[src/rtl/vpu_sched_pkg.sv]
// Shared constants for the VPU frame scheduler: state encoding and widths.
package vpu_sched_pkg;

  localparam int STATE_W = 2;

  localparam logic [STATE_W-1:0] ST_IDLE   = 2'd0;
  localparam logic [STATE_W-1:0] ST_PRIME  = 2'd1;
  localparam logic [STATE_W-1:0] ST_ACTIVE = 2'd2;
  localparam logic [STATE_W-1:0] ST_VBLANK = 2'd3;

  localparam int FRAME_CNT_W = 16;

endpackage

[src/rtl/vpu_frame_scheduler_vblank_timer.sv]
// Loadable saturating down-counter that times the vertical-blank window.
module vblank_window_timer #(
  parameter int W = 11
) (
  input  logic         clk,
  input  logic         rst,
  input  logic         load,
  input  logic [W-1:0] load_val,
  output logic [W-1:0] remaining,
  output logic         zero
);

  logic [W-1:0] count_r;

  // Load has priority; otherwise count down each cycle and hold at zero.
  always_ff @(posedge clk or posedge rst) begin
    if (rst) begin
      count_r <= {W{1'b0}};
    end else if (load) begin
      count_r <= load_val;
    end else if (count_r != {W{1'b0}}) begin
      count_r <= count_r - {{(W-1){1'b0}}, 1'b1};
    end else begin
      count_r <= count_r;
    end
  end

  assign remaining = count_r;
  assign zero      = (count_r == {W{1'b0}});

endmodule

[src/rtl/vpu_frame_scheduler.sv]
// Frame-level sequencer: primes the background FIFO, gates the pixel counter
// during active video, runs the vertical-blank CPU update window and commits
// double-buffer swaps at frame boundaries.
import vpu_sched_pkg::*;

module vpu_frame_scheduler #(
  parameter int FIFO_AW           = 9,
  parameter int PRIME_LEVEL       = 256,
  parameter int VBLANK_CYCLES     = 1024,
  parameter int MIN_UPDATE_CYCLES = 64
) (
  input  logic                 clk,
  input  logic                 rst,
  input  logic                 run,
  input  logic                 pixel_ready,
  input  logic                 bg_fifo_empty,
  input  logic [FIFO_AW:0]     bg_fifo_level,
  input  logic                 new_frame,
  input  logic                 cpu_update_req,
  input  logic                 cpu_update_done,
  input  logic                 swap_req,
  input  logic                 underrun_clr,
  output logic                 counter_enable,
  output logic                 fetch_enable,
  output logic                 update_grant,
  output logic                 buffer_select,
  output logic [15:0]          frame_count,
  output logic                 underrun,
  output logic [STATE_W-1:0]   state_o
);

  localparam int LW = FIFO_AW + 1;
  localparam int TW = $clog2(VBLANK_CYCLES + 1);

  localparam logic [LW-1:0] PRIME_LVL_C  = LW'(PRIME_LEVEL);
  localparam logic [TW-1:0] WIN_LOAD_C   = TW'(VBLANK_CYCLES - 1);
  localparam logic [TW-1:0] MIN_UPD_C    = TW'(MIN_UPDATE_CYCLES);

  logic [STATE_W-1:0] state_r;
  logic [STATE_W-1:0] state_nxt_s;
  logic               fetch_enable_r;
  logic               grant_r;
  logic               buffer_select_r;
  logic [15:0]        frame_count_r;
  logic               underrun_r;
  logic               swap_pending_r;

  logic               win_load_s;
  logic [TW-1:0]      win_remaining_s;
  logic               win_zero_s;
  logic               vblank_exit_s;
  logic               grant_issue_s;
  logic               underrun_set_s;

  vblank_window_timer #(
    .W(TW)
  ) u_window_timer (
    .clk       (clk),
    .rst       (rst),
    .load      (win_load_s),
    .load_val  (WIN_LOAD_C),
    .remaining (win_remaining_s),
    .zero      (win_zero_s)
  );

  // Frame-boundary and window events derived from the current state.
  always_comb begin
    win_load_s     = 1'b0;
    vblank_exit_s  = 1'b0;
    grant_issue_s  = 1'b0;
    underrun_set_s = 1'b0;
    if (state_r == ST_ACTIVE) begin
      win_load_s     = new_frame;
      underrun_set_s = pixel_ready & bg_fifo_empty;
    end else if (state_r == ST_VBLANK) begin
      // An outstanding grant holds the window open past its nominal length.
      vblank_exit_s  = win_zero_s & ~grant_r;
      grant_issue_s  = cpu_update_req & ~grant_r & (win_remaining_s >= MIN_UPD_C);
    end else begin
      win_load_s     = 1'b0;
    end
  end

  // Next-state selection; run is only sampled outside active video.
  always_comb begin
    state_nxt_s = state_r;
    case (state_r)
      ST_IDLE: begin
        if (run) state_nxt_s = ST_PRIME;
        else     state_nxt_s = ST_IDLE;
      end
      ST_PRIME: begin
        if (!run)                            state_nxt_s = ST_IDLE;
        else if (bg_fifo_level >= PRIME_LVL_C) state_nxt_s = ST_ACTIVE;
        else                                 state_nxt_s = ST_PRIME;
      end
      ST_ACTIVE: begin
        if (new_frame) state_nxt_s = ST_VBLANK;
        else           state_nxt_s = ST_ACTIVE;
      end
      ST_VBLANK: begin
        if (vblank_exit_s) state_nxt_s = run ? ST_PRIME : ST_IDLE;
        else               state_nxt_s = ST_VBLANK;
      end
      default: state_nxt_s = ST_IDLE;
    endcase
  end

  // Counter gating is combinational so a stalled FIFO freezes it the same cycle.
  always_comb begin
    counter_enable = 1'b0;
    if (state_r == ST_ACTIVE) begin
      counter_enable = pixel_ready & ~bg_fifo_empty;
    end else begin
      counter_enable = 1'b0;
    end
  end

  // State register and registered control outputs.
  always_ff @(posedge clk or posedge rst) begin
    if (rst) begin
      state_r        <= ST_IDLE;
      fetch_enable_r <= 1'b0;
      frame_count_r  <= 16'd0;
    end else begin
      state_r        <= state_nxt_s;
      fetch_enable_r <= (state_nxt_s != ST_IDLE);
      frame_count_r  <= win_load_s ? (frame_count_r + 16'd1) : frame_count_r;
    end
  end

  // CPU update grant: issued only with enough window left, dropped on done.
  always_ff @(posedge clk or posedge rst) begin
    if (rst) begin
      grant_r <= 1'b0;
    end else if (grant_issue_s) begin
      grant_r <= 1'b1;
    end else if (grant_r && cpu_update_done) begin
      grant_r <= 1'b0;
    end else begin
      grant_r <= grant_r;
    end
  end

  // Buffer swap bookkeeping: requests collapse into one toggle at VBLANK exit.
  always_ff @(posedge clk or posedge rst) begin
    if (rst) begin
      swap_pending_r  <= 1'b0;
      buffer_select_r <= 1'b0;
    end else if (vblank_exit_s) begin
      swap_pending_r  <= 1'b0;
      buffer_select_r <= buffer_select_r ^ (swap_pending_r | swap_req);
    end else if (swap_req && (state_r != ST_IDLE)) begin
      swap_pending_r  <= 1'b1;
      buffer_select_r <= buffer_select_r;
    end else begin
      swap_pending_r  <= swap_pending_r;
      buffer_select_r <= buffer_select_r;
    end
  end

  // Sticky underrun flag; a new underrun beats a simultaneous clear.
  always_ff @(posedge clk or posedge rst) begin
    if (rst) begin
      underrun_r <= 1'b0;
    end else if (underrun_set_s) begin
      underrun_r <= 1'b1;
    end else if (underrun_clr) begin
      underrun_r <= 1'b0;
    end else begin
      underrun_r <= underrun_r;
    end
  end

  assign fetch_enable  = fetch_enable_r;
  assign update_grant  = grant_r;
  assign buffer_select = buffer_select_r;
  assign frame_count   = frame_count_r;
  assign underrun      = underrun_r;
  assign state_o       = state_r;

endmodule
[config.mk]
export PLATFORM = ihp-sg13g2
export DESIGN_NAME = vpu_frame_scheduler
export DESIGN_NICKNAME = d
export VERILOG_FILES = /design/src/rtl/vpu_sched_pkg.sv /design/src/rtl/vpu_frame_scheduler_vblank_timer.sv /design/src/rtl/vpu_frame_scheduler.sv
export SDC_FILE = /design/constraint.sdc
export NUM_CORES = 1
export LEC_CHECK = 0
export ABC_AREA = 1
export BUFFER_PORTS_ARGS = -buffer_cell sg13g2_buf_1
export CAP_MARGIN = 15
export CORE_MARGIN = 24
export CORE_UTILIZATION = 45
export DETAILED_ROUTE_END_ITERATION = 7
export HOLD_SLACK_MARGIN = 0.1
export PLACE_DENSITY = 0.73
export SLEW_MARGIN = 20
export SYNTH_ARGS = -nofsm -noshare
export SYNTH_HDL_FRONTEND = slang
export SYNTH_SLANG_ARGS = --single-unit
[constraint.sdc]
create_clock -name clk -period 1 [get_ports clk]
set_input_delay 0 -clock clk [delete_from_list [all_inputs] [get_ports clk]]
set_output_delay 0 -clock clk [all_outputs]
set_load 0.05 [all_outputs]
[ihp-sg13g2_excerpts/config.mk]
# Excerpt of ihp-sg13g2/config.mk
# The design's config.mk overrides what is set with ?=.
export DONT_USE_CELLS += \
sg13g2_lgcp_1 \
sg13g2_sighold \
sg13g2_slgcp_1 \
sg13g2_dfrbp_2
export MIN_ROUTING_LAYER    ?= Metal2
export MAX_ROUTING_LAYER    ?= Metal5
[ihp-sg13g2_excerpts/tech.lef]
# Excerpt of ihp-sg13g2/lef/sg13g2_tech.lef
LAYER Metal1
  TYPE ROUTING ;
  DIRECTION HORIZONTAL ;
  PITCH 0.42 ;
  WIDTH 0.16 ;
END Metal1
LAYER Metal2
  TYPE ROUTING ;
  DIRECTION VERTICAL ;
  PITCH 0.48 ;
  WIDTH 0.20 ;
END Metal2
LAYER Metal3
  TYPE ROUTING ;
  DIRECTION HORIZONTAL ;
  PITCH 0.42 ;
  WIDTH 0.20 ;
END Metal3
LAYER Metal4
  TYPE ROUTING ;
  DIRECTION VERTICAL ;
  PITCH 0.48 ;
  WIDTH 0.20 ;
END Metal4
LAYER Metal5
  TYPE ROUTING ;
  DIRECTION HORIZONTAL ;
  PITCH 0.42 ;
  WIDTH 0.20 ;
END Metal5
# Excerpt of ihp-sg13g2/lef/sg13g2_stdcell.lef
SITE CoreSite
  CLASS CORE ;
  SIZE 0.48 BY 3.78 ;
END CoreSite
[ihp-sg13g2_excerpts/setRC.tcl]
# Excerpt of ihp-sg13g2/setRC.tcl
# kohm/um and pF/um, for estimates until the routed wires are extracted.
set_layer_rc -layer Metal2 -resistance 2.53519E-03 -capacitance 1.69121E-04
set_layer_rc -layer Metal3 -resistance 1.54329E-03 -capacitance 1.82832E-04
set_layer_rc -layer Metal4 -resistance 6.31424E-04 -capacitance 1.66454E-04
set_layer_rc -layer Metal5 -resistance 6.84051E-04 -capacitance 8.57431E-05
set_wire_rc -signal -resistance 2.07259E-03 -capacitance 1.73072E-04
set_wire_rc -clock -resistance 2.48603E-03 -capacitance 1.44812E-04
[ihp-sg13g2_excerpts/cells.lib]
/* An excerpt, not the whole library; the values are those that the flow read. It holds, for a
   selection of cell families, the type with the most total area after synthesis (run 1). Some cells
   of the worst setup path after synthesis (run 1) are included. Some of that path's arcs have their
   delay table, with only the index points near the path's slews and loads. Everything else is left
   out. */
/* ihp-sg13g2/lib/sg13g2_stdcell_typ_1p20V_25C.lib */
library (sg13g2_stdcell_typ_1p20V_25C) {
  delay_model : table_lookup;
  capacitive_load_unit (1,pf);
  leakage_power_unit : "1pW";
  time_unit : "1ns";
  voltage_unit : "1V";
  nom_temperature : 25;
  nom_voltage : 1.2;
  operating_conditions (sg13g2_stdcell_typ_1p20V_25C) {
    process : 1;
    temperature : 25;
    voltage : 1.2;
  }
  lu_table_template (TIMING_DELAY_7x7ds1) {
    variable_1 : input_net_transition;
    variable_2 : total_output_net_capacitance;
  }
  cell (sg13g2_a21oi_1) {
    area : 9.072;
    cell_leakage_power : 114.477;
    pin (Y) {
      direction : "output";
      function : "!((A1*A2)+B1)";
      max_capacitance : 0.3;
    }
    pin (A1) {
      direction : "input";
      capacitance : 0.00301392;
    }
    pin (A2) {
      direction : "input";
      capacitance : 0.00304949;
    }
    pin (B1) {
      direction : "input";
      capacitance : 0.00287829;
    }
  }
  cell (sg13g2_dfrbpq_1) {
    area : 48.9888;
    cell_leakage_power : 510.516;
    pin (Q) {
      direction : "output";
      function : "IQ";
      max_capacitance : 0.3;
      timing () {
        related_pin : "CLK";
        timing_sense : non_unate;
        timing_type : rising_edge;
        cell_rise (TIMING_DELAY_7x7ds1) {
          index_1 ("0.0186, 0.0966");
          index_2 ("0.0648, 0.108");
          values ( \
            "0.336742, 0.456284", \
            "0.374646, 0.494267" \
          );
        }
      }
    }
    pin (CLK) {
      direction : "input";
      capacitance : 0.00276968;
    }
    pin (D) {
      direction : "input";
      capacitance : 0.00141962;
    }
    pin (RESET_B) {
      direction : "input";
      capacitance : 0.00508666;
    }
    ff (IQ,IQN) {
      clear : "RESET_B'";
      clocked_on : "CLK";
      next_state : "D";
    }
  }
  cell (sg13g2_inv_1) {
    area : 5.4432;
    cell_leakage_power : 63.0032;
    pin (Y) {
      direction : "output";
      function : "!(A)";
      max_capacitance : 0.3;
      timing () {
        related_pin : "A";
        timing_sense : negative_unate;
        timing_type : combinational;
        cell_fall (TIMING_DELAY_7x7ds1) {
          index_1 ("0.0966, 0.174, 0.3294, 0.6408");
          index_2 ("0.001, 0.0234");
          values ( \
            "0.0396842, 0.11785", \
            "0.0504068, 0.151895", \
            "0.0639681, 0.20284", \
            "0.0825663, 0.278092" \
          );
        }
      }
    }
    pin (A) {
      direction : "input";
      capacitance : 0.00286745;
    }
  }
  cell (sg13g2_nand2_1) {
    area : 7.2576;
    cell_leakage_power : 81.2456;
    pin (Y) {
      direction : "output";
      function : "!(A*B)";
      max_capacitance : 0.3;
      timing () {
        related_pin : "A";
        timing_sense : negative_unate;
        timing_type : combinational;
        cell_rise (TIMING_DELAY_7x7ds1) {
          index_1 ("0.0966, 0.174");
          index_2 ("0.001, 0.0234");
          values ( \
            "0.0437056, 0.129513", \
            "0.0541793, 0.163308" \
          );
        }
        cell_fall (TIMING_DELAY_7x7ds1) {
          index_1 ("0.0186, 0.0966, 0.174, 0.3294");
          index_2 ("0.001, 0.0234, 0.039");
          values ( \
            "0.0301493, 0.124142, 0.187883", \
            "0.0529312, 0.165599, 0.230177", \
            "0.0657727, 0.201198, 0.27019", \
            "0.083334, 0.257155, 0.338092" \
          );
        }
      }
      timing () {
        related_pin : "B";
        timing_sense : negative_unate;
        timing_type : combinational;
        cell_fall (TIMING_DELAY_7x7ds1) {
          index_1 ("0.0186, 0.0966");
          index_2 ("0.001, 0.0234, 0.039");
          values ( \
            "0.0350609, 0.128175, 0.191859", \
            "0.0596944, 0.16506, 0.229528" \
          );
        }
      }
    }
    pin (A) {
      direction : "input";
      capacitance : 0.00288593;
    }
    pin (B) {
      direction : "input";
      capacitance : 0.00297812;
    }
  }
  cell (sg13g2_nand4_1) {
    area : 10.8864;
    pin (Y) {
      direction : "output";
      function : "!(A*B*C*D)";
      max_capacitance : 0.3;
      timing () {
        related_pin : "A";
        timing_sense : negative_unate;
        timing_type : combinational;
        cell_fall (TIMING_DELAY_7x7ds1) {
          index_1 ("0.0186, 0.0966, 0.174");
          index_2 ("0.001, 0.0234");
          values ( \
            "0.0571422, 0.23621", \
            "0.0832838, 0.269501", \
            "0.101703, 0.302745" \
          );
        }
      }
    }
    pin (A) {
      direction : "input";
      capacitance : 0.00287103;
    }
    pin (B) {
      direction : "input";
      capacitance : 0.00301034;
    }
    pin (C) {
      direction : "input";
      capacitance : 0.00302907;
    }
    pin (D) {
      direction : "input";
      capacitance : 0.00299934;
    }
  }
  cell (sg13g2_nor3_2) {
    area : 16.3296;
    pin (Y) {
      direction : "output";
      function : "!(A+B+C)";
      max_capacitance : 0.6;
      timing () {
        related_pin : "B";
        timing_sense : negative_unate;
        timing_type : combinational;
        cell_rise (TIMING_DELAY_7x7ds1) {
          index_1 ("0.0186, 0.0966, 0.174");
          index_2 ("0.001, 0.0468, 0.078");
          values ( \
            "0.0646975, 0.269395, 0.406645", \
            "0.0892436, 0.298488, 0.43628", \
            "0.103805, 0.324675, 0.46273" \
          );
        }
      }
    }
    pin (A) {
      direction : "input";
      capacitance : 0.00575969;
    }
    pin (B) {
      direction : "input";
      capacitance : 0.0057518;
    }
    pin (C) {
      direction : "input";
      capacitance : 0.00557185;
    }
  }
}
# The excerpt's cells in the synthesized netlist (run 1)
[synth_cells_by_type]
columns = ["cell", "n", "area_um2"]
rows = [
  ["dfrbpq_1", 34, 1665.6],
  ["nand2_1", 25, 181.4],
  ["inv_1", 26, 141.5],
  ["a21oi_1", 13, 117.9],
  ["nand4_1", 5, 54.4],
  ["nor3_2", 3, 49.0],
  ["types not in the excerpt (13)", 57, 586.1],
  ["all cells", 163, 2796.0],
]

# Worst setup path after synthesis (run 1), arc by arc
# Ideal clock, no wire load.
[synth_path_start]
path_type = "register to register"
launch_clk_at_ns = 0.0000
[synth_path_arcs]
columns = ["cell", "arc", "edges", "input_slew_ns", "fanout", "output_load_pF", "arc_delay_ns", "t_out_ns"]
rows = [
  ["dfrbpq_1", "CLK to Q", "rise to rise", 0.0000, 7, 0.0681, 0.3368, 0.3368],
  ["inv_1", "A to Y", "rise to fall", 0.2822, 1, 0.0058, 0.0869, 0.4237],
  ["nor3_2", "B to Y", "fall to rise", 0.0661, 6, 0.0170, 0.1521, 0.5758],
  ["nand2_1", "A to Y", "rise to fall", 0.1519, 3, 0.0145, 0.1396, 0.7154],
  ["nor3_2", "B to Y", "fall to rise", 0.1186, 3, 0.0110, 0.1400, 0.8554],
  ["nand4_1", "A to Y", "rise to fall", 0.1253, 2, 0.0051, 0.1250, 0.9805],
  ["nand2_1", "A to Y", "fall to rise", 0.1236, 1, 0.0031, 0.0562, 1.0366],
  ["nand2_1", "B to Y", "rise to fall", 0.0553, 1, 0.0014, 0.0486, 1.0852],
]
[synth_capture]
arrival_ns = 1.0852
required_time_ns = 0.8785
path_slack_ns = -0.2067

==> results of run 1 <==
-- cell usage after synthesis --
master / number
dfrbpq_1: 34
inv_1: 26
nand2_1: 25
a21oi_1: 13
nor2_1: 11
o21ai_1: 10
nand3_1: 9
xnor2_1: 7
xor2_1: 6
nand4_1: 5
nor2_2: 3
nor3_1: 3
nor3_2: 3
nand2b_1: 2
nor2b_1: 2
a21o_1: 1
buf_1: 1
inv_2: 1
nor4_2: 1
-- cell type report --
cell class	count	area [µm²]
flip-flops and latches	34	1690
fillers	296	2170
inverters	27	161
clock inverters	6	32.7
repair buffers	83	699
clock buffers	10	138
multi-input cells	101	1060
-- metal layers --
layer | global-route usage | up-vias | part of all wire
Metal3 | 0.0739 | 7 | 0.42
Metal1 | - | 742 | -
Metal2 | 0.117 | 537 | 0.57
Metal5 | 0 | - | 0
Metal4 | 0 | 0 | 0.0071
-- registers in the layout, indices dropped and copies added (netlist names) --
signal,flops
fetch_enable,1
state_o,2
underrun,1
u_window_timer.remaining,11
update_grant,1
buffer_select,1
swap_pending_r,1
frame_count,16
-- logic make-up after synthesis --
logic type | after synthesis | synth area share
simple gates | 64 | 0.202
compound gates | 24 | 0.0792
buf+inv | 28 | 0.0558
xor+xnor | 13 | 0.0675
flops | 34 | 0.596
-- critical path, stage by stage, from the launching register on --
cell	delay, ns
dfrbpq_2	0.19
nor3_2	0.11
nand3_1	0.12
nor2_2	0.10
nand2_2	0.07
nor2_2	0.10
nand3_1	0.13
nand2_1	0.05
nor2_1	0.03
-- metrics by stage --
stage | util | TNS, ns | hold slack, ns | area [µm²] | total power (µW)
finish | 0.635 | -0.0325 | 0.155 | 3780 | 3630
detailed placement | 0.550 | -0.0484 | 0.147 | 3270 | 2890
global placement | 0.550 | 0 | 0.140 | 3270 | 2860
floorplan | - | -0.0804 | 0.0738 | 2850 | 2700
global route | 0.635 | -1.79 | 0.156 | 3780 | 3810
CTS | 0.609 | -0.0377 | 0.0910 | 3620 | 3610
-- power by group through the flow --
| stage | logic (µW) | registers, µW | clock network, µW |
|---|---|---|---|
| finish | 686 | 2250 | 689 |
| CTS | 630 | 2270 | 710 |
| detailed placement | 596 | 2290 | 0 |
| global placement | 586 | 2280 | 0 |
| floorplan | 272 | 2430 | 0 |
| global route | 764 | 2270 | 780 |
-- how the worst min path moves through the flow --
stage	start	endpoint	slack, ns	cells after the start
CTS	new_frame	frame_count[10]	0.09	6
global route	new_frame	frame_count[8]	0.16	6
floorplan	cpu_update_done	update_grant	0.07	1
global placement	cpu_update_done	update_grant	0.14	2
finish	new_frame	frame_count[8]	0.16	6
detailed placement	cpu_update_done	update_grant	0.15	2
-- what timing repair did --
action,4_1_cts,5_1_grt
setup buffers,4,13
pin swaps,2,13
gates resized for setup,4,22
hold buffers,8,0
endpoints found under the hold margin,13,0
endpoints found under the setup margin,8,27
==> metrics.md, run 1 <==
| Metric | Value |
|---|---|
| Status | `complete, but fails checks` |
| Failing checks | `setup timing` |
| Worst setup margin | `-0.0158 ns` |
| Top-area cell type share of the netlist area | `0.596` |
| ANT nets after route | `0` |
| #FFs+latches synth | `34` |
| Clock power share | `0.190` |
| Switching Fraction | `0.233` |
| Antenna diode count | `0` |
| Avg Cell Area, Syn | `roughly 17 µm²` |
| Final slew viol count | `0` |
| R2R Path Start | `u_window_timer.remaining[0]` |
| HPWL Detailed | `between 3000 and 4000 µm` |
| Row count | `20` |
| Synth cell types | `19` |
| First-pass DRT Iterations | `4` |
| Largest net degree at the start of global routing | `9` |
| Via density | `roughly 5` |
| Routed via count | `approximately 1,300` |
| Maximum root-to-sink buffer count | `2` |
| DR WL/cell | `19.5 µm` |
| Combinational power share | `0.189` |
| Cells after Synth | `about 160` |
| DP Worst Slack | `-0.0223 ns` |
| Most frequent cells in the layout | `buf_1, inv_1, dfrbpq_1` |
| Internal Power | `2780 µW` |
| Endpoints failing hold | `0` |
| Max-fanout violation count | `0` |
| Worst slew margin | `0.907` |
| Setup crit start kind | `flop` |
| Top cells by area, synth | `dfrbpq_1, nand2_1, inv_1, a21oi_1, xnor2_1` |
| Endpoints failing setup | `4` |
| H-tree depth | `3` |
| Power per cell area | `slightly below 1000 nW/µm²` |
| Routed Metal2 length | `2910 µm` |
| Clk slew on worst S/H paths | `around 0.04 ns` |
| Clock sink count | `34` |
| Worst flop-to-flop path endpoint | `u_window_timer.remaining[10]` |
| P_sw | `846 µW` |
| Worst Path Max Fanout | `4` |
| Max_cap viols | `0` |
| Leak | `around 0.16 µW` |
| GRT overflow | `0` |
| Worst path arrival time | `1.13 ns` |
| R2R setup slack | `-0.02 ns` |
| Placed cell count | `about 220` |
| Number of global-route vias before repair | `between 1,000 and 1,500` |
| Setup CP Type | `reg2reg` |
| End of the critical path | `u_window_timer.remaining[10]` |
| RePlAce Congestion | `around 0.50` |
| Tmin final | `slightly above 1 ns` |
| Detailed Route WL | `between 5000 and 6000 µm` |
| Final non-filler cell total | `between 200 and 300` |
| Die height | `around 130 µm` |
| Synth-to-Final Area Change | `35.1%` |
| Area of the core | `between 5000 and 6000 µm²` |
| Syn Nets | `183` |
| Layout cell share with drive strength beyond 1 | `0.238` |
| CP startpoint | `u_window_timer.remaining[0]` |
| I/O Buffers | `34` |
| Initial antenna violation count | `0` |
| Worst Reg-to-Reg Cells | `8` |
| Drc violations | `0` |
| DR WL Metal3 | `approximately 2100 µm` |
| Worst-Margin Slew | `0.233 ns` |
| DR WL Metal4 | `around 36 µm` |
| Min-Delay Path Class | `in2reg` |
| Root Driver | `buf_4` |
| Synth area leader | `dfrbpq_1` |
| Cts bufs inserted | `9` |
| CTS tree | `done` |
| Post-route clock period utilization | `1.02` |
| Yosys warnings | `1` |
| Initial DRC count | `between 40 and 50` |
| Final nets | `276` |
| FMAX | `~980 MHz` |
| Skew-Pair Late Insertion Delay | `0.22 ns` |
| Commonest non-fill, non-tap cell in the layout | `buf_1` |
| Cell Area, Synth | `2800 µm²` |
| RSZ-0062 raised after global routing | `yes` |
| Seq/Total Area, Yosys | `0.596` |
| Worst Setup End Kind | `flop` |
| Initial cell density of the core | `0.470` |
| Tap Count | `0` |
| Flop pwr share | `0.621` |
| Worst path required time | `roughly 1.1 ns` |
| Max rail drop VDD | `14.9 mV` |
| All-Layer GR Usage | `0.0464` |
| Number of I/O pins | `43` |
| Die X | `approximately 130 µm` |
| Die area | `around 16,000 µm²` |
| First-pass GRT wire length | `8060 µm` |
| Clock skew | `roughly 0.0069 ns` |
No activity file was read; power rests on OpenSTA's default activity.
==> run 2, diff against run 1 <==
--- a/config.mk
+++ b/config.mk
@@ -12,7 +12,8 @@
 export CORE_UTILIZATION = 45
 export DETAILED_ROUTE_END_ITERATION = 7
 export HOLD_SLACK_MARGIN = 0.1
-export PLACE_DENSITY = 0.73
+export PLACE_DENSITY = 0.71
+export SETUP_SLACK_MARGIN = 0.1
 export SLEW_MARGIN = 20
 export SYNTH_ARGS = -nofsm -noshare
 export SYNTH_HDL_FRONTEND = slang
==> constraint.sdc (replaced) <==
create_clock -name clk -period 1.3 [get_ports clk]
set_input_delay 0 -clock clk [delete_from_list [all_inputs] [get_ports clk]]
set_output_delay 0 -clock clk [all_outputs]
set_load 0.05 [all_outputs]
==> run 2 against run 1 <==
Net effect: the run now ends clean; non-clock buffer count shrank 26; cell area shrank 8.5%; via count shrank 4.4%; sequential share of layout area grew 3.6 points; maximum frequency shrank 9.0%; clock-buffer cell count shrank 1; first-iteration DRC count shrank 9.8%; utilization shrank 5.4 points; global-route usage is the same; total power shrank 26%; clock skew shrank 0.0037 ns; critical endpoint is now frame_count[15].
==> metrics.md, run 2 (synthesized netlist as in run 1, its figures left out) <==
| Metric | Value |
|---|---|
| Tmin final | `~1.1 ns` |
| Post-route clock period utilization | `0.859` |
| Most used cell along the critical path | `nand2_1` |
| Layout Utilization | `0.581` |
| Clock skew | `0.00325 ns` |
| Hold worst-path end | `state_o[1]` |
| DP Worst Slack | `0.155 ns` |
| Setup TNS | `0 ns` |
| Crit-path slowest cell | `dfrbpq_1` |
| Final nets | `250` |
| Row count | `20` |
| Endpoints failing setup | `0` |
| R2R Path Start | `state_o[0]` |
| Crit-path cells | `nor3_2 > nand2_1 > nor3_2 > nand4_1 > nand2_1 > nand2_1` |
| Initial cell density of the core | `0.470` |
| Die height | `127 µm` |
| Worst Path Buf+Inv | `0` |
| Skew-Pair Late Insertion Delay | `0.22 ns` |
| GRT overflow | `0` |
| Initial antenna violation count | `0` |
| Tap Count | `0` |
| FMAX | `between 800 and 900 MHz` |
| Number of global-route vias before repair | `1,282` |
| Initial DRC count | `37` |
| Cts bufs inserted | `9` |
| Via density | `roughly 5.3` |
| Commonest non-fill, non-tap cell in the layout | `buf_1` |
| Most frequent cells in the layout | `buf_1, inv_1, dfrbpq_1` |
| Largest net degree at the start of global routing | `9` |
| Min-Delay Path Class | `in2reg` |
| Clock sink count | `34` |
| CP startpoint | `state_o[0]` |
| Max_cap viols | `0` |
| Root Driver | `buf_4` |
| Worst Reg-to-Reg Cells | `6` |
| Die area | `between 15,000 and 20,000 µm²` |
| Max FFs per register | `16` |
| Setup CP Type | `reg2reg` |
| CTS tree | `done` |
| Endpoints failing hold | `0` |
| Max-fanout violation count | `0` |
| DR WL/cell | `about 21 µm` |
| Largest delay contributor family on the critical path | `simple AND/OR/NAND/NOR gates` |
| H-tree depth | `3` |
| Max rail drop VDD | `around 7.8 mV` |
| R2R setup slack | `about 0.18 ns` |
| Leak | `0.175 µW` |
| Antenna diode count | `0` |
| Worst Setup End Kind | `flop` |
| Worst slew margin | `0.901` |
| I/O Buffers | `34` |
| Area of the core | `around 6000 µm²` |
| Detailed Route WL | `around 4900 µm` |
| Routed via count | `around 1,200` |
| Worst path required time | `1.41 ns` |
| Maximum root-to-sink buffer count | `2` |
| Number of I/O pins | `43` |
| Hold wc startpoint | `bg_fifo_level[8]` |
| Power per cell area | `~780 nW/µm²` |
| Final slew viol count | `0` |
| Worst setup margin | `~0.18 ns` |
| Setup crit start kind | `flop` |
| Clk slew on worst S/H paths | `0.04 ns` |
| Worst hold path cell count | `6` |
| Worst Path Max Fanout | `6` |
| All-Layer GR Usage | `0.0464` |
| RSZ-0062 raised after global routing | `yes` |
| Worst path max stage delay | `0.23 ns` |
| Worst-Margin Slew | `0.249 ns` |
| First-pass GRT wire length | `just under 8000 µm` |
| Synth-to-Final Area Change | `23.7%` |
| Layout cell share with drive strength beyond 1 | `0.0983` |
| HPWL Detailed | `3660 µm` |
| Drc violations | `0` |
| ANT nets after route | `0` |
| Status | `completed` |
| RePlAce Congestion | `slightly below 0.5` |
| PnR Total Power | `2680 µW` |
| Worst path arrival time | `~1.2 ns` |
| First-pass DRT Iterations | `4` |
| Worst flop-to-flop path endpoint | `frame_count[15]` |
| Die X | `about 130 µm` |
run 2: timing repair:
item,CTS,global route
setup buffers,0,4
hold endpoints to repair,11,1
hold buffers,8,1
setup endpoints to repair,0,13
gates resized for setup,0,4
run 2: worst min-delay path: stages:
cell,delay (ns)
buf_1,0.05
o21ai_1,0.08
inv_1,0.04
a21o_1,0.11
nand2_1,0.05
inv_1,0.03
run 2: final cells by class:
class                           instances  area (µm²)
Timing Repair Buffer                   57         495
Inverter                               27         149
Clock inverter                          6        32.7
Fill cell                             321        2490
Sequential cell                        34        1670
Multi-Input combinational cell        101         982
Clock buffer                            9         131
run 2: power by group:
group	total, µW	switching, µW	internal (µW)
logic	425	273	153
clock network	520	253	267
registers	1740	91.2	1650
total	2680	616	2070
run 2: layer usage:
metal / track usage / routed length, µm / vias to the layer above
Metal1: - / - / 691
Metal4: 0 / 33 / 0
Metal2: 0.124 / 2900 / 531
Metal3: 0.0681 / 1960 / 8
Metal5: 0 / 0 / -
run 2: how the worst max path moves through the flow:
stage                     cells after the start              end
after floorplan                               7  frame_count[15]
after global placement                        7   frame_count[7]
after global routing                          7  frame_count[15]
final                                         6  frame_count[15]
after detailed placement                      7  frame_count[15]
after CTS                                     7  frame_count[15]
run 2: through the flow:
step                area, µm²  hold WS [ns]  cells
floorplan                2800        0.0738    163
finish                   3460         0.160    234
global route             3460         0.178    234
CTS                      3410         0.157    230
detailed placement       3120         0.146    207
global placement         3120         0.141    207
==> run 3, diff against run 2 <==
--- a/config.mk
+++ b/config.mk
@@ -13,6 +13,7 @@
 export DETAILED_ROUTE_END_ITERATION = 7
 export HOLD_SLACK_MARGIN = 0.1
 export PLACE_DENSITY = 0.71
+export RECOVER_POWER = 100
 export SETUP_SLACK_MARGIN = 0.1
 export SLEW_MARGIN = 20
 export SYNTH_ARGS = -nofsm -noshare
==> run 3 against run 2 <==
Net effect: sequential power about the same; highest routed layer unchanged; critical path depth up 1; sequential share of layout area up 0.25 points; clock power about the same; setup slack worse by 0.021 ns; hold slack about the same; largest cell class unchanged; combinational power about the same; register-to-register slack worse by 0.02 ns; clock skew about the same; clock-buffer cell count unchanged; die area unchanged; largest power group unchanged.
==> metrics.md, run 3 (synthesized netlist as in run 1, its figures left out) <==
| Metric | Value |
|---|---|
| Status | `completed` |
| Final slew viol count | `0` |
| DR WL Metal4 | `slightly below 30 µm` |
| Clock sink count | `34` |
| Leak | `between 0.15 and 0.2 µW` |
| Most frequent cells in the layout | `buf_1, inv_1, dfrbpq_1` |
| Worst-Margin Slew | `roughly 0.25 ns` |
| DR WL/cell | `20.9 µm` |
| Final nets | `250` |
| Synth-to-Final Area Change | `23.0%` |
| Initial cell density of the core | `0.470` |
| Detailed Route WL | `~5000 µm` |
| GRT overflow | `0` |
| Max FFs per register | `16` |
| Commonest non-fill, non-tap cell in the layout | `buf_1` |
| HPWL Detailed | `between 3000 and 4000 µm` |
| DR WL Metal3 | `1950 µm` |
| Routed via count | `about 1,200` |
| Drc violations | `0` |
| Die X | `approximately 130 µm` |
| Clock skew | `between 0.003 and 0.004 ns` |
| H-tree depth | `3` |
| Clk slew on worst S/H paths | `0.04 ns` |
| Setup CP Type | `reg2reg` |
| Min-Delay Path Class | `in2reg` |
| Tmin final | `around 1.1 ns` |
| Via density | `approximately 5.2` |
| Max-fanout violation count | `0` |
| Row count | `20` |
| Setup TNS | `0 ns` |
| Skew-Pair Late Insertion Delay | `between 0.2 and 0.25 ns` |
| First-pass GRT wire length | `7890 µm` |
| Layout cell share with drive strength beyond 1 | `0.0812` |
| I/O Buffers | `34` |
| Power per cell area | `779 nW/µm²` |
| Max rail drop VDD | `8.15 mV` |
| Routed Metal2 length | `about 2900 µm` |
| Worst path arrival time | `approximately 1.2 ns` |
| All-Layer GR Usage | `0.0464` |
| Sequential cell area | `about 1700 µm²` |
| Worst hold slack | `approximately 0.16 ns` |
| RePlAce Congestion | `between 0.4 and 0.5` |
| PnR Total Power | `about 2700 µW` |
| Fillers | `approximately 320` |
| RSZ-0062 raised after global routing | `yes` |
| Area of the core | `around 6000 µm²` |
| Root Driver | `buf_4` |
| CTS tree | `done` |
| Area occupied by multi-input gates | `between 900 and 1000 µm²` |
| Worst slew margin | `0.901` |
| Post-route clock period utilization | `0.875` |
| ANT nets after route | `0` |
| Worst path required time | `approximately 1.4 ns` |
| Initial DRC count | `37` |
| Tap Count | `0` |
| Number of I/O pins | `43` |
| Antenna diode count | `0` |
| Worst Path Max Fanout | `4` |
| Max_cap viols | `0` |
| Setup crit start kind | `flop` |
| Maximum root-to-sink buffer count | `2` |
| Layout Utilization | `0.578` |
| Largest net degree at the start of global routing | `9` |
| Initial antenna violation count | `0` |
| Worst Setup End Kind | `flop` |
| Number of global-route vias before repair | `around 1,300` |
| Die area | `16,100 µm²` |
| Endpoints failing setup | `0` |
| Endpoints failing hold | `0` |
| First-pass DRT Iterations | `4` |
| FMAX | `slightly below 900 MHz` |
| Die height | `127 µm` |
| Cts bufs inserted | `9` |
## run 3: where the power goes
part           switching (µW)  internal [µW]  total (µW)
clock                     252            267         519
combinational             272            152         424
sequential               90.1           1650        1740
total                     614           2060        2680
## run 3: repair_timing
action | in CTS | in global routing
setup endpoints to repair | 0 | 13
hold buffers | 8 | 1
setup buffers | 0 | 4
gates resized for setup | 0 | 4
endpoints found under the hold margin | 11 | 1
## run 3: metrics by stage
stage	cells	setup slack (ns)	cell area, µm²
floorplan	163	0.120	2800
global placement	207	0.184	3120
detailed placement	207	0.155	3120
CTS	230	0.147	3410
global route	234	0.0402	3440
finish	234	0.163	3440
## run 3: path summary, 6_finish.rpt
kind,start,endpoint,slack [ns],cells past startpoint
max,u_window_timer.remaining[1],fetch_enable,0.16,7
min,bg_fifo_level[8],state_o[1],0.16,6
max reg2reg,u_window_timer.remaining[1],fetch_enable,0.16,7
min reg2reg,u_window_timer.remaining[10],u_window_timer.remaining[10],0.28,2
max in group asynchronous,rst,u_window_timer.remaining[10],0.54,4
min in group asynchronous,rst,underrun,0.46,3
## run 3: area by class of cell
cell class | count | share of cell area
repair buffers | 57 | 0.142
flip-flops and latches | 34 | 0.485
clock buffers | 9 | 0.0380
inverters | 27 | 0.0432
clock inverters | 6 | 0.00949
multi-input cells | 101 | 0.282
## run 3: per-layer routing
metal   vias to the layer above  part of all wire  GRT usage
Metal2                      532              0.60      0.124
Metal3                        6              0.40     0.0681
Metal4                        0            0.0059          0
Metal5                        -                 0          0
Metal1                      690                 -          -
## run 3: critical path, cell delays in order (launching register included)
cell	delay [ns]
dfrbpq_1	0.21
nor3_2	0.13
nand3_1	0.11
nor2_1	0.17
nand4_1	0.16
buf_1	0.11
nand2_1	0.05
nand3_1	0.07
